[config.mk]
export PLATFORM = ihp-sg13g2
export DESIGN_NAME = prog_loader
export DESIGN_NICKNAME = d
export VERILOG_FILES = /design/src/rtl/prog_loader_pkg.sv /design/src/rtl/byte_packer.sv /design/src/rtl/prog_loader.sv
export SDC_FILE = /design/constraint.sdc
export NUM_CORES = 1
export LEC_CHECK = 0
export BUFFER_PORTS_ARGS = -buffer_cell sg13g2_buf_2
export CAP_MARGIN = 20
export CORE_UTILIZATION = 48
export DETAILED_ROUTE_END_ITERATION = 7
export PLACE_DENSITY = 0.78
export SLEW_MARGIN = 20
export SYNTH_ARGS = -nofsm -noshare
export SYNTH_HDL_FRONTEND = slang
export SYNTH_SLANG_ARGS = --single-unit
[constraint.sdc]
create_clock -name clk -period 7.1 [get_ports clk]
set_clock_uncertainty 0.15 [all_clocks]
set_input_delay 0.355 -clock clk [delete_from_list [all_inputs] [get_ports clk]]
set_output_delay 0.355 -clock clk [all_outputs]
set_load 0.1 [all_outputs]
[src/rtl/prog_loader_pkg.sv]
// Shared types and constants for the program loader.
// The CSUM state only exists when PROG_LOADER_CHECKSUM_EN is defined.
package prog_loader_pkg;

  // Width of the big-endian word-count field at the head of a frame.
  localparam int unsigned CountW = 16;

  // Bytes per instruction word.
  localparam int unsigned NumLanes = 4;

  typedef enum logic [2:0] {
    StIdle,
    StLenHi,
    StLenLo,
    StData,
`ifdef PROG_LOADER_CHECKSUM_EN
    StCsum,
`endif
    StDone,
    StErr
  } state_e;

endpackage

[src/rtl/byte_packer.sv]
// Big-endian byte-to-word assembler: the first byte of a word lands in bits [31:24].
module byte_packer
  import prog_loader_pkg::*;
(
  input  logic        clk,
  input  logic        reset,
  input  logic        clear,
  input  logic        data_valid,
  input  logic [7:0]  data,
  output logic [31:0] word,
  output logic        word_valid
);

  logic [31:0] acc_q;
  logic [1:0]  lane_q;

  // Shift accepted bytes in from the right; lane counter wraps 3->0 per completed word.
  always_ff @(posedge clk or posedge reset) begin
    if (reset) begin
      acc_q  <= '0;
      lane_q <= '0;
    end else if (clear) begin
      acc_q  <= '0;
      lane_q <= '0;
    end else if (data_valid) begin
      acc_q  <= {acc_q[23:0], data};
      lane_q <= lane_q + 2'd1;
    end
  end

  // Word is presented combinationally with its last byte so the top can register it.
  assign word       = {acc_q[23:0], data};
  assign word_valid = data_valid & (lane_q == 2'(NumLanes - 1));

endmodule

[src/rtl/prog_loader.sv]
// Byte-stream program loader: writes a framed image into instruction memory from
// word 0 upward and holds the core in reset until the image is complete.
// Define PROG_LOADER_CHECKSUM_EN to require a trailing XOR checksum byte.
module prog_loader
  import prog_loader_pkg::*;
#(
  parameter int unsigned ADDR_W = 10
) (
  input  logic              clk,
  input  logic              reset,
  input  logic              start,
  input  logic              in_valid,
  input  logic [7:0]        in_data,
  output logic              in_ready,
  output logic              imem_we,
  output logic [ADDR_W-1:0] imem_addr,
  output logic [31:0]       imem_wdata,
  output logic              cpu_hold,
  output logic              done,
  output logic              error
);

  localparam int unsigned MaxWords = 1 << ADDR_W;

  state_e            state_q;
  logic [7:0]        len_hi_q;
  logic [CountW-1:0] n_q;
  logic [ADDR_W:0]   word_cnt_q;
`ifdef PROG_LOADER_CHECKSUM_EN
  logic [7:0]        csum_q;
`endif

  logic              xfer;
  logic              arm;
  logic              pack_valid;
  logic              word_valid;
  logic              last_word;
  logic              too_big;
  logic [31:0]       word;
  logic [CountW-1:0] n_new;

  assign xfer       = in_valid & in_ready;
  assign arm        = start & (state_q inside {StIdle, StDone, StErr});
  assign pack_valid = xfer & (state_q == StData);
  assign n_new      = {len_hi_q, in_data};
  assign too_big    = 32'(n_new) > MaxWords;
  // n_q is nonzero whenever we are in DATA, so the subtraction cannot wrap there.
  assign last_word  = (CountW'(word_cnt_q) == n_q - CountW'(1));

  byte_packer u_byte_packer (
    .clk        (clk),
    .reset      (reset),
    .clear      (arm),
    .data_valid (pack_valid),
    .data       (in_data),
    .word       (word),
    .word_valid (word_valid)
  );

  // Loader FSM with counters and all outputs registered alongside the state.
  always_ff @(posedge clk or posedge reset) begin
    if (reset) begin
      state_q    <= StIdle;
      len_hi_q   <= '0;
      n_q        <= '0;
      word_cnt_q <= '0;
`ifdef PROG_LOADER_CHECKSUM_EN
      csum_q     <= '0;
`endif
      in_ready   <= 1'b0;
      imem_we    <= 1'b0;
      imem_addr  <= '0;
      imem_wdata <= '0;
      cpu_hold   <= 1'b1;
      done       <= 1'b0;
      error      <= 1'b0;
    end else begin
      imem_we <= 1'b0;
      unique case (state_q)
        StIdle, StDone, StErr: begin
          if (start) begin
            state_q    <= StLenHi;
            word_cnt_q <= '0;
`ifdef PROG_LOADER_CHECKSUM_EN
            csum_q     <= '0;
`endif
            in_ready   <= 1'b1;
            cpu_hold   <= 1'b1;
            done       <= 1'b0;
            error      <= 1'b0;
          end
        end
        StLenHi: begin
          if (xfer) begin
            len_hi_q <= in_data;
`ifdef PROG_LOADER_CHECKSUM_EN
            csum_q   <= in_data;
`endif
            state_q  <= StLenLo;
          end
        end
        StLenLo: begin
          if (xfer) begin
            n_q <= n_new;
`ifdef PROG_LOADER_CHECKSUM_EN
            csum_q <= csum_q ^ in_data;
`endif
            if (n_new == '0) begin
`ifdef PROG_LOADER_CHECKSUM_EN
              state_q  <= StCsum;
`else
              state_q  <= StDone;
              in_ready <= 1'b0;
              cpu_hold <= 1'b0;
              done     <= 1'b1;
`endif
            end else if (too_big) begin
              state_q  <= StErr;
              in_ready <= 1'b0;
              error    <= 1'b1;
            end else begin
              state_q <= StData;
            end
          end
        end
        StData: begin
          if (xfer) begin
`ifdef PROG_LOADER_CHECKSUM_EN
            csum_q <= csum_q ^ in_data;
`endif
            if (word_valid) begin
              imem_we    <= 1'b1;
              imem_addr  <= word_cnt_q[ADDR_W-1:0];
              imem_wdata <= word;
              word_cnt_q <= word_cnt_q + 1'b1;
              if (last_word) begin
`ifdef PROG_LOADER_CHECKSUM_EN
                state_q  <= StCsum;
`else
                state_q  <= StDone;
                in_ready <= 1'b0;
                cpu_hold <= 1'b0;
                done     <= 1'b1;
`endif
              end
            end
          end
        end
`ifdef PROG_LOADER_CHECKSUM_EN
        StCsum: begin
          if (xfer) begin
            in_ready <= 1'b0;
            if (csum_q == in_data) begin
              state_q  <= StDone;
              cpu_hold <= 1'b0;
              done     <= 1'b1;
            end else begin
              state_q <= StErr;
              error   <= 1'b1;
            end
          end
        end
`endif
        default: begin
          state_q  <= StIdle;
          in_ready <= 1'b0;
        end
      endcase
    end
  end

endmodule
==> results.tsv, run 1 <==
stage	metric	value	unit
global_routing	first-pass GRT wire length	25120	µm
min_path	Worst Hold Class	input port to flop	
critical_path	crit path kind	flop to flop	
sta	Max Clk Rate	508.8	MHz
global_routing	pin count of the biggest net entering global routing	17	
global_routing	GRT overflow	0	
drt	Routed Wire Length	15350	µm
cts	TritonCTS buffer count	17	
floorplanning	Initial Util	0.4928	
cts	post-CTS setup buffers	0	
cts	CTS root buf	buf_8	
global_routing	GR Util All Layers	0.07166	
critical_path	crit path capture type	flop	
synth	syn_nets	444	
critical_path	Worst Setup Start Kind	flop	
sta	RSZ-0062 raised after global routing	false	
floorplanning	num rows	36	
critical_path	Critical Path AT	1.99	ns
floorplanning	# IOs	59	
synth	Netlist Area Pre-Place	0.009302	mm²
power_and_ir_drop	worst IR drop on VDD	1023	µV
place	placer congestion estimate	0.4995	
synth	post-synth cell types	36	
global_routing	antenna violations before repair	0	
place	post-DP HPWL	11610	µm
synth	most common cell in the netlist	dfrbpq_1	
synth	Post-synth top flop	dfrbpq_1	
cts	PostCTS Resize Cnt	0	
critical_path	Slowest-stage cell, CP	nor3_1	
floorplanning	Die Span Y	174.2	µm
synth	post-synth top area share	0.5846	
sta	final setup vio count	0	
critical_path	CP required	7.12	ns
cts	post-cts hold buffer count	0	
drt	Avg WL per Cell	29.58	µm
final_layout	ANT cells	0	
place	I/O Buffers	58	
critical_path	worst path cell trace	nand2_1, nor3_1, buf_1, buf_1, mux2_1	
synth	post-synthesis register bit count	111	
status	violated checks	fanout limit	
final_layout	Area Overhead vs Synth	11.86	%
synth	Yosys warnings	1	
sta	Final Max Tran Viols	0	
sta	Hold WS	0.1307	ns
synth	top cells by count, synth	dfrbpq_1, mux2_1, inv_1, nor2_1, a22oi_1	
drt	Vias	3419	
synth	largest cells by area after synthesis	dfrbpq_1, mux2_1, a22oi_1, buf_16, inv_1	
drt	Initial DRC Count	224	
synth	Mean Syn Cell Area	21.53	µm²
min_path	worst hold start	in_data[2]	
final_layout	post-layout util	0.5512	
cts	deepest clock path buffer count	2	
sta	max-fanout violation count	1	
cts	CTS tree	done	
synth	Post-Synthesis Cells	432	
drt	DRC	0	
cts	clock sinks	111	
drt	Antenna Nets Post-Route	0	
status	status	finished, violations left	
cts	Reg clk slew, reported paths	0.03	ns
sta	period utilisation layout	0.2768	
critical_path	CP max stage delay	0.47	ns
final_layout	Fillers	962	
drt	via-per-instance ratio	6.588	
sta	relative slew slack	0.7965	
synth	Yosys top cell by area	dfrbpq_1	
run	max-cap viol count	0	
critical_path	start of the worst register-to-register path	state_q[1]	
drt	routed wl Metal3	6605	µm
global_routing	vias in the first global route	3664	
critical_path	crit-path most repeated cell	buf_1	
critical_path	Critical Path Fanout Max	8	
floorplanning	tap cells	0	
cts	Max H-tree Level	4	
final_layout	Layout Nets	532	
cts	worst skew pair latency	0.30	ns
drt	Metal2 wire length	8344	µm
drt	wire length on Metal4	401	µm
sta	endpoints failing hold	0	
power_and_ir_drop	Lkg Pwr	601.3	nW
floorplanning	Core ar.	0.01888	mm²
floorplanning	die area	0.03035	mm²
power_and_ir_drop	Power Density	130.9	mW/mm²
critical_path	CP Launch Point	state_q[1]	
sta	post-layout min period	1.965	ns
sta	Tightest Pin Transition	0.5103	ns
floorplanning	die width	174.2	µm
synth	register area share after synthesis	0.5846	
final_layout	share of cells above drive strength 1	0.1657	
drt	1st-pass router iterations	4	
sta	setup TNS	0	ns
-- logic make-up after synthesis --
kind of cell | Yosys count | share of synthesized area
simple gates | 115 | 0.1217
flops | 111 | 0.5846
mux | 65 | 0.1268
buf+inv | 63 | 0.07003
compound gates | 58 | 0.06564
xor+xnor | 20 | 0.03121
-- path summary, 6_finish.rpt --
check	end	slack, ns	cells after the start
hold / removal	len_hi_q[2]	0.13	3
setup / recovery	imem_wdata[5]	5.13	5
min in group asynchronous	imem_wdata[4]	0.29	2
setup reg to reg	imem_wdata[5]	5.13	5
max in group asynchronous	imem_wdata[13]	5.49	7
hold reg to reg	error	0.15	2
-- layer usage --
layer   track usage  up-vias  part of all wire
Metal1            -     1771                 -
Metal2       0.1877     1581              0.54
Metal3       0.1073       67              0.43
Metal4     0.001343        0             0.026
Metal5            0        -                 0
-- layout make-up --
class                           count  area [µm²]  share of cell area
Clock inverter                      1       5.443           0.0005231
Clock buffer                       17       749.3             0.07201
Sequential cell                   111        5438              0.5226
Multi-Input combinational cell    258        3213              0.3088
Timing Repair Buffer               97       809.2             0.07777
Inverter                           35       190.5             0.01831
-- power breakdown --
part | total (mW) | internal (mW) | switching (mW)
clock | 0.507 | 0.337 | 0.169
sequential | 0.840 | 0.840 | 0
combinational | 0.0152 | 0.00352 | 0.0117
total | 1.36 | 1.18 | 0.181
-- per-stage QoR --
stage               area, µm²  std cells  power, mW  worst slack, ns
finish                  10410        519      1.362            5.135
global route            10410        519      1.391            4.978
CTS                     10410        519      1.370            5.134
detailed placement       9651        501     0.8631            4.969
global placement         9651        501     0.8627            4.989
floorplan                9302        432     0.8572            4.482
-- critical path: cells and delay by family, from the launching register on --
kind                   cells  cell delay (ns)
AND/OR/NAND/NOR            2             0.68
flip-flops                 1             0.22
multiplexers               1             0.21
buffers and inverters      2             0.58
-- sequential cells by signal, summed over array words and instances, names as in the netlist --
| signal | cells |
|---|---|
| imem_wdata | 32 |
| u_byte_packer.acc_q | 24 |
| n_q | 16 |
| word_cnt_q | 11 |
| imem_addr | 10 |
| len_hi_q | 8 |
| state_q | 3 |
| u_byte_packer.lane_q | 2 |
| cpu_hold | 1 |
| done | 1 |
| error | 1 |
| imem_we | 1 |
| in_ready | 1 |
-- layout by cell type (no fill, tap or decap), types with 2 or more instances in the layout --
cell type  count
nor4_2         5
inv_1         36
a22oi_1       23
and3_1         3
a21oi_1       10
nand4_1        2
nor4_1         7
nand3_1       11
nor2b_1        5
nor3_1         8
buf_2         58
nor2_1        24
o21ai_1       16
or2_1          5
buf_1         39
mux2_1        65
a221oi_1       5
xor2_1         8
nand2_1       17
dfrbpq_1     111
nand2b_1       9
nand3b_1       2
a21o_1         3
xnor2_1       12
or4_1          6
buf_16        16
and2_1         4
Note: power is estimated with default switching activity, not from simulation.
==> inputs of run 2 (changes only) <==
Settings changed: ABC_AREA set to 1, PLACE_DENSITY 0.78 to 0.79.
Clock period 7.1 ns to 1.9 ns, I/O delays scaled along.
==> results.tsv, run 2 <==
stage	metric	value	unit
status	status	finished, violations left	
status	violated checks	fanout limit	
synth	largest cells by area after synthesis	dfrbpq_1, nand2_1, o21ai_1, inv_1, nor2_1	
final_layout	most frequent cells in the layout	nand2_1, dfrbpq_1, o21ai_1	
synth	post-synth top area share	0.6116	
place	pre-CTS setup slack	-0.05478	ns
synth	register area share after synthesis	0.6116	
synth	post-synthesis register bit count	111	
drt	Avg WL per Cell	22.69	µm
floorplanning	die area	0.02927	mm²
cts	CTS tree	done	
critical_path	Worst Setup Start Kind	flop	
global_routing	pin count of the biggest net entering global routing	17	
final_layout	fin cells	689	
power_and_ir_drop	Int Pwr	4.739	mW
critical_path	CP max stage delay	0.23	ns
final_layout	commonest non-fill, non-tap cell in the layout	nand2_1	
run	max-cap viol count	0	
sta	max-fanout violation count	1	
sta	worst setup margin	0.01193	ns
sta	endpoints failing hold	0	
critical_path	Buf/Inv on CP	1	
final_layout	most flop-heavy register	imem_wdata	
drt	Routed Wire Length	15630	µm
sta	Tightest Pin Transition	0.2676	ns
sta	Final Max Tran Viols	0	
power_and_ir_drop	clock power share	0.206	
critical_path	Slowest-stage cell, CP	nand4_1	
synth	top cells by count, synth	nand2_1, dfrbpq_1, o21ai_1, inv_1, nor2_1	
sta	final setup vio count	0	
critical_path	Critical Path Fanout Max	7	
power_and_ir_drop	Lkg Pwr	524.5	nW
sta	RSZ-0062 raised after global routing	true	
power_and_ir_drop	proportion of power drawn by combinational gates	0.187	
drt	1st-pass router iterations	4	
cts	deepest clock path buffer count	2	
critical_path	crit path kind	flop to flop	
final_layout	Layout Nets	688	
sta	Hold WS	0.1379	ns
final_layout	ANT cells	0	
synth	Netlist Area Pre-Place	0.008891	mm²
cts	Reg clk slew, reported paths	0.04	ns
floorplanning	Core ar.	0.01791	mm²
floorplanning	tap cells	0	
drt	Antenna Nets Post-Route	0	
critical_path	Critical Path AT	1.96	ns
sta	Max Clk Rate	529.6	MHz
global_routing	GRT overflow	0	
place	I/O Buffers	58	
critical_path	CP required	1.97	ns
min_path	Worst Hold Class	flop to flop	
cts	Max H-tree Level	4	
synth	Mean Syn Cell Area	16.34	µm²
drt	Vias	3983	
drt	Initial DRC Count	191	
final_layout	post-layout util	0.5832	
global_routing	GR Util All Layers	0.07522	
synth	most common cell in the netlist	nand2_1	
synth	Yosys warnings	1	
synth	syn_nets	556	
drt	DRC	0	
final_layout	share of cells above drive strength 1	0.1422	
power_and_ir_drop	part of the power in registers	0.607	
floorplanning	Die Span Y	171.1	µm
power_and_ir_drop	switching pwr	1.474	mW
synth	Post-Synthesis Cells	544	
place	placer congestion estimate	0.5066	
power_and_ir_drop	Power Density	595.0	mW/mm²
drt	via-per-instance ratio	5.781	
synth	post-synth cell types	23	
synth	Post-synth top flop	dfrbpq_1	
sta	post-layout min period	1.888	ns
global_routing	antenna violations before repair	0	
cts	TritonCTS buffer count	17	
power_and_ir_drop	Net Sw Frac	0.2372	
final_layout	Largest regs	imem_wdata x32, u_byte_packer.acc_q x24, n_q x16	
final_layout	Largest register FFs	32	
place	dpl cells	634	
global_routing	first-pass GRT wire length	25270	µm
floorplanning	# IOs	59	
power_and_ir_drop	worst IR drop on VDD	12660	µV
place	post-DP HPWL	12060	µm
floorplanning	Initial Util	0.4965	
final_layout	Area Overhead vs Synth	17.47	%
floorplanning	die width	171.1	µm
sta	relative slew slack	0.8933	
critical_path	crit path capture type	flop	
cts	worst skew pair latency	0.34	ns
global_routing	vias in the first global route	4031	
critical_path	Top delay family on crit path	simple AND/OR/NAND/NOR gates	
critical_path	worst path cell trace	nor2_2, nand4_1, nor3_2, nand4_1, buf_2, nor2_2, a21o_1, nand3_1, nand2_2, nand3_1, nand2_1, nand2_1	
floorplanning	num rows	35	
sta	period utilisation layout	0.9937	
cts	clock sinks	111	
cts	CTS root buf	buf_4	
synth	Yosys top cell by area	dfrbpq_1	
==> run 2: path summary, 6_finish.rpt <==
check	startpoint	end	slack, ns	cells after the start
max	n_q[1]	state_q[2]	0.01	12
min	imem_addr[7]	imem_addr[7]	0.14	2
max reg2reg	n_q[1]	state_q[2]	0.01	12
min reg2reg	imem_addr[7]	imem_addr[7]	0.14	2
max in group asynchronous	reset	imem_wdata[10]	0.80	5
min in group asynchronous	reset	imem_wdata[16]	0.26	3
==> run 2: through the flow <==
step | TNS [ns] | power [mW] | instance area [µm²]
after floorplan | 0 | 4.595 | 8894
after global placement | 0 | 4.826 | 9649
after detailed placement | -0.1048 | 4.885 | 9649
after CTS | 0 | 6.177 | 10350
after global routing | -0.3690 | 6.489 | 10440
final | 0 | 6.214 | 10440
==> run 2: final cells by class <==
class,instances,area [µm²]
clock buffers,31,493.5
clock inverters,1,5.443
fillers,935,7464
inverters,74,406.4
multi-input cells,337,2908
flip-flops and latches,111,5443
repair buffers,135,1187
==> run 2: kinds of logic (layout without fill, tap and decap cells) <==
kind of cell,Yosys count,in the layout,share of synthesized area
flops,111,111,0.6116
compound gates,102,102,0.1045
xor+xnor,6,6,0.009796
buf+inv,96,241,0.06388
mux,3,3,0.006122
simple gates,226,226,0.2041
==> run 2: power groups by stage <==
stage / Clock [mW] / Combinational [mW] / Sequential [mW]
final: 1.28 / 1.16 / 3.77
after global routing: 1.40 / 1.29 / 3.80
after CTS: 1.30 / 1.10 / 3.78
after detailed placement: 0 / 1.07 / 3.81
after global placement: 0 / 1.03 / 3.80
after floorplan: 0 / 0.734 / 3.86
==> run 2: repair_timing <==
item	in CTS	in global routing
setup endpoints to repair	3	10
setup buffers	3	9
gates resized for setup	0	8
hold buffers	11	0
cloned	0	0
pin swaps	1	6
hold endpoints to repair	38	0
==> run 2: per-layer routing <==
metal	wire length, µm	track usage
Metal5	20	0
Metal4	428	0
Metal3	6575	0.1141
Metal2	8606	0.1954
==> run 2: worst reg2reg max path, delay by kind of cell, from the launching register on <==
family	cells	stage delay, ns
AND/OR/NAND/NOR	10	1.19
flip-flops	1	0.20
buffers and inverters	1	0.12
AO/OA/AOI/OAI	1	0.11
==> inputs of run 3 (changes only) <==
Clock period 1.9 ns to 2.45 ns, I/O delays scaled along.
==> results.tsv, run 3 (synthesized netlist as in run 2, its figures left out) <==
stage	metric	value	unit
sta	period utilisation layout	0.8071	
drt	Initial DRC Count	202	
final_layout	most flop-heavy register	imem_wdata	
drt	1st-pass router iterations	4	
power_and_ir_drop	proportion of power drawn by combinational gates	0.179	
floorplanning	Die Span Y	171.1	µm
global_routing	GRT overflow	0	
power_and_ir_drop	worst IR drop on VDD	8970	µV
sta	final setup vio count	0	
power_and_ir_drop	Net Sw Frac	0.2326	
power_and_ir_drop	part of the power in registers	0.627	
global_routing	antenna violations before repair	0	
floorplanning	tap cells	0	
drt	via-per-instance ratio	5.847	
floorplanning	die width	171.1	µm
floorplanning	# IOs	59	
place	placer congestion estimate	0.5010	
cts	post-CTS setup buffers	0	
critical_path	crit path capture type	flop	
min_path	Worst Hold Class	input port to flop	
final_layout	share of cells above drive strength 1	0.1363	
global_routing	first-pass GRT wire length	24930	µm
cts	Reg clk slew, reported paths	0.04	ns
drt	Routed Wire Length	15150	µm
critical_path	crit path kind	flop to flop	
floorplanning	num rows	35	
sta	endpoints failing hold	0	
power_and_ir_drop	Power Density	459.6	mW/mm²
sta	post-layout min period	1.977	ns
drt	DRC	0	
cts	deepest clock path buffer count	2	
final_layout	Largest regs	imem_wdata x32, u_byte_packer.acc_q x24, n_q x16	
global_routing	pin count of the biggest net entering global routing	17	
global_routing	GR Util All Layers	0.07378	
sta	Final Max Tran Viols	0	
global_routing	vias in the first global route	4052	
power_and_ir_drop	clock power share	0.195	
critical_path	Worst Setup Start Kind	flop	
final_layout	commonest non-fill, non-tap cell in the layout	nand2_1	
drt	Antenna Nets Post-Route	0	
sta	Tightest Pin Transition	0.2752	ns
cts	TritonCTS buffer count	17	
final_layout	Layout Nets	666	
final_layout	post-layout util	0.5665	
drt	Vias	3818	
cts	CTS tree	done	
floorplanning	Initial Util	0.4965	
run	max-cap viol count	0	
status	status	finished, violations left	
drt	Avg WL per Cell	23.20	µm
cts	Max H-tree Level	4	
power_and_ir_drop	switching pwr	1.085	mW
critical_path	CP required	2.52	ns
cts	CTS root buf	buf_4	
floorplanning	die area	0.02927	mm²
critical_path	Critical Path Fanout Max	7	
cts	clock sinks	111	
sta	max-fanout violation count	1	
power_and_ir_drop	Int Pwr	3.577	mW
sta	relative slew slack	0.8903	
power_and_ir_drop	Lkg Pwr	538.3	nW
place	post-DP HPWL	11880	µm
status	violated checks	fanout limit	
final_layout	Largest register FFs	32	
cts	worst skew pair latency	0.34	ns
sta	RSZ-0062 raised after global routing	false	
place	I/O Buffers	58	
cts	PostCTS Resize Cnt	0	
critical_path	Critical Path AT	2.05	ns
final_layout	most frequent cells in the layout	nand2_1, dfrbpq_1, o21ai_1	
final_layout	Area Overhead vs Synth	14.10	%
sta	Max Clk Rate	505.7	MHz
sta	setup TNS	0	ns
floorplanning	Core ar.	0.01791	mm²
final_layout	ANT cells	0	
[run 3: cell types whose count changed in the layout (fill, tap and decap cells not counted), sizes merged]
cell	before	now
buf	155	120
dlygate4sd3	11	10
[run 3: path summary, 6_finish.rpt]
check	start	endpoint	slack [ns]	cells after the start
min in group asynchronous	reset	imem_wdata[23]	0.34	3
min	in_valid	cpu_hold	0.03	5
max in group asynchronous	reset	imem_wdata[6]	1.08	6
max reg2reg	n_q[1]	state_q[0]	0.47	12
min reg2reg	u_byte_packer.acc_q[11]	u_byte_packer.acc_q[19]	0.14	2
max	n_q[1]	state_q[0]	0.47	12
[run 3: what timing repair did]
item                       4_1_cts  5_1_grt
setup endpoints to repair        0        0
hold buffers                    10        0
hold endpoints to repair        36        0
[run 3: area by class of cell]
| cell class | instances | area (µm²) |
|---|---|---|
| clock buffer | 17 | 391.9 |
| clock inverter | 1 | 5.443 |
| fill | 960 | 7764 |
| inverter | 74 | 404.6 |
| multi-input combinational | 337 | 2885 |
| sequential | 111 | 5438 |
| timing repair buffer | 113 | 1020 |
[run 3: layer usage]
metal / wire length, µm / share of wire / up-vias / GRT usage
Metal1: - / - / 2042 / -
Metal2: 8409 / 0.56 / 1699 / 0.1937
Metal3: 6399 / 0.42 / 72 / 0.1103
Metal4: 314 / 0.021 / 5 / 0.0001557
Metal5: 25 / 0.0017 / - / 0
[run 3: power groups by stage]
stage | Clock [mW] | Sequential (mW) | Combinational, mW
finish | 0.907 | 2.92 | 0.833
global route | 0.979 | 2.94 | 0.929
CTS | 0.921 | 2.92 | 0.827
detailed placement | 0 | 2.95 | 0.814
global placement | 0 | 2.94 | 0.785
floorplan | 0 | 3.00 | 0.569
[run 3: critical path, stage by stage (launching register included)]
cell and delay (ns):
dfrbpq_1 0.21, nor2_2 0.11, nand4_1 0.24, nor3_2 0.16, nand4_1 0.28, nand3_1 0.12, nand2_2 0.07, nor2_2 0.06
nand3_1 0.11, nand2_2 0.09, nand3_1 0.14, nand2_1 0.07, nand2_1 0.05
[run 3: per-stage QoR]
stage	hold WS [ns]	total power, mW	std cells	cell area (µm²)	setup slack [ns]
after floorplan	0.07189	3.569	544	8891	0.06436
after global placement	0.1244	3.727	625	9584	0.6481
after detailed placement	0.1264	3.765	625	9584	0.5213
after CTS	0.009571	4.672	653	10140	0.5115
after global routing	0.01369	4.852	653	10140	0.3116
final	0.02572	4.662	653	10140	0.4727
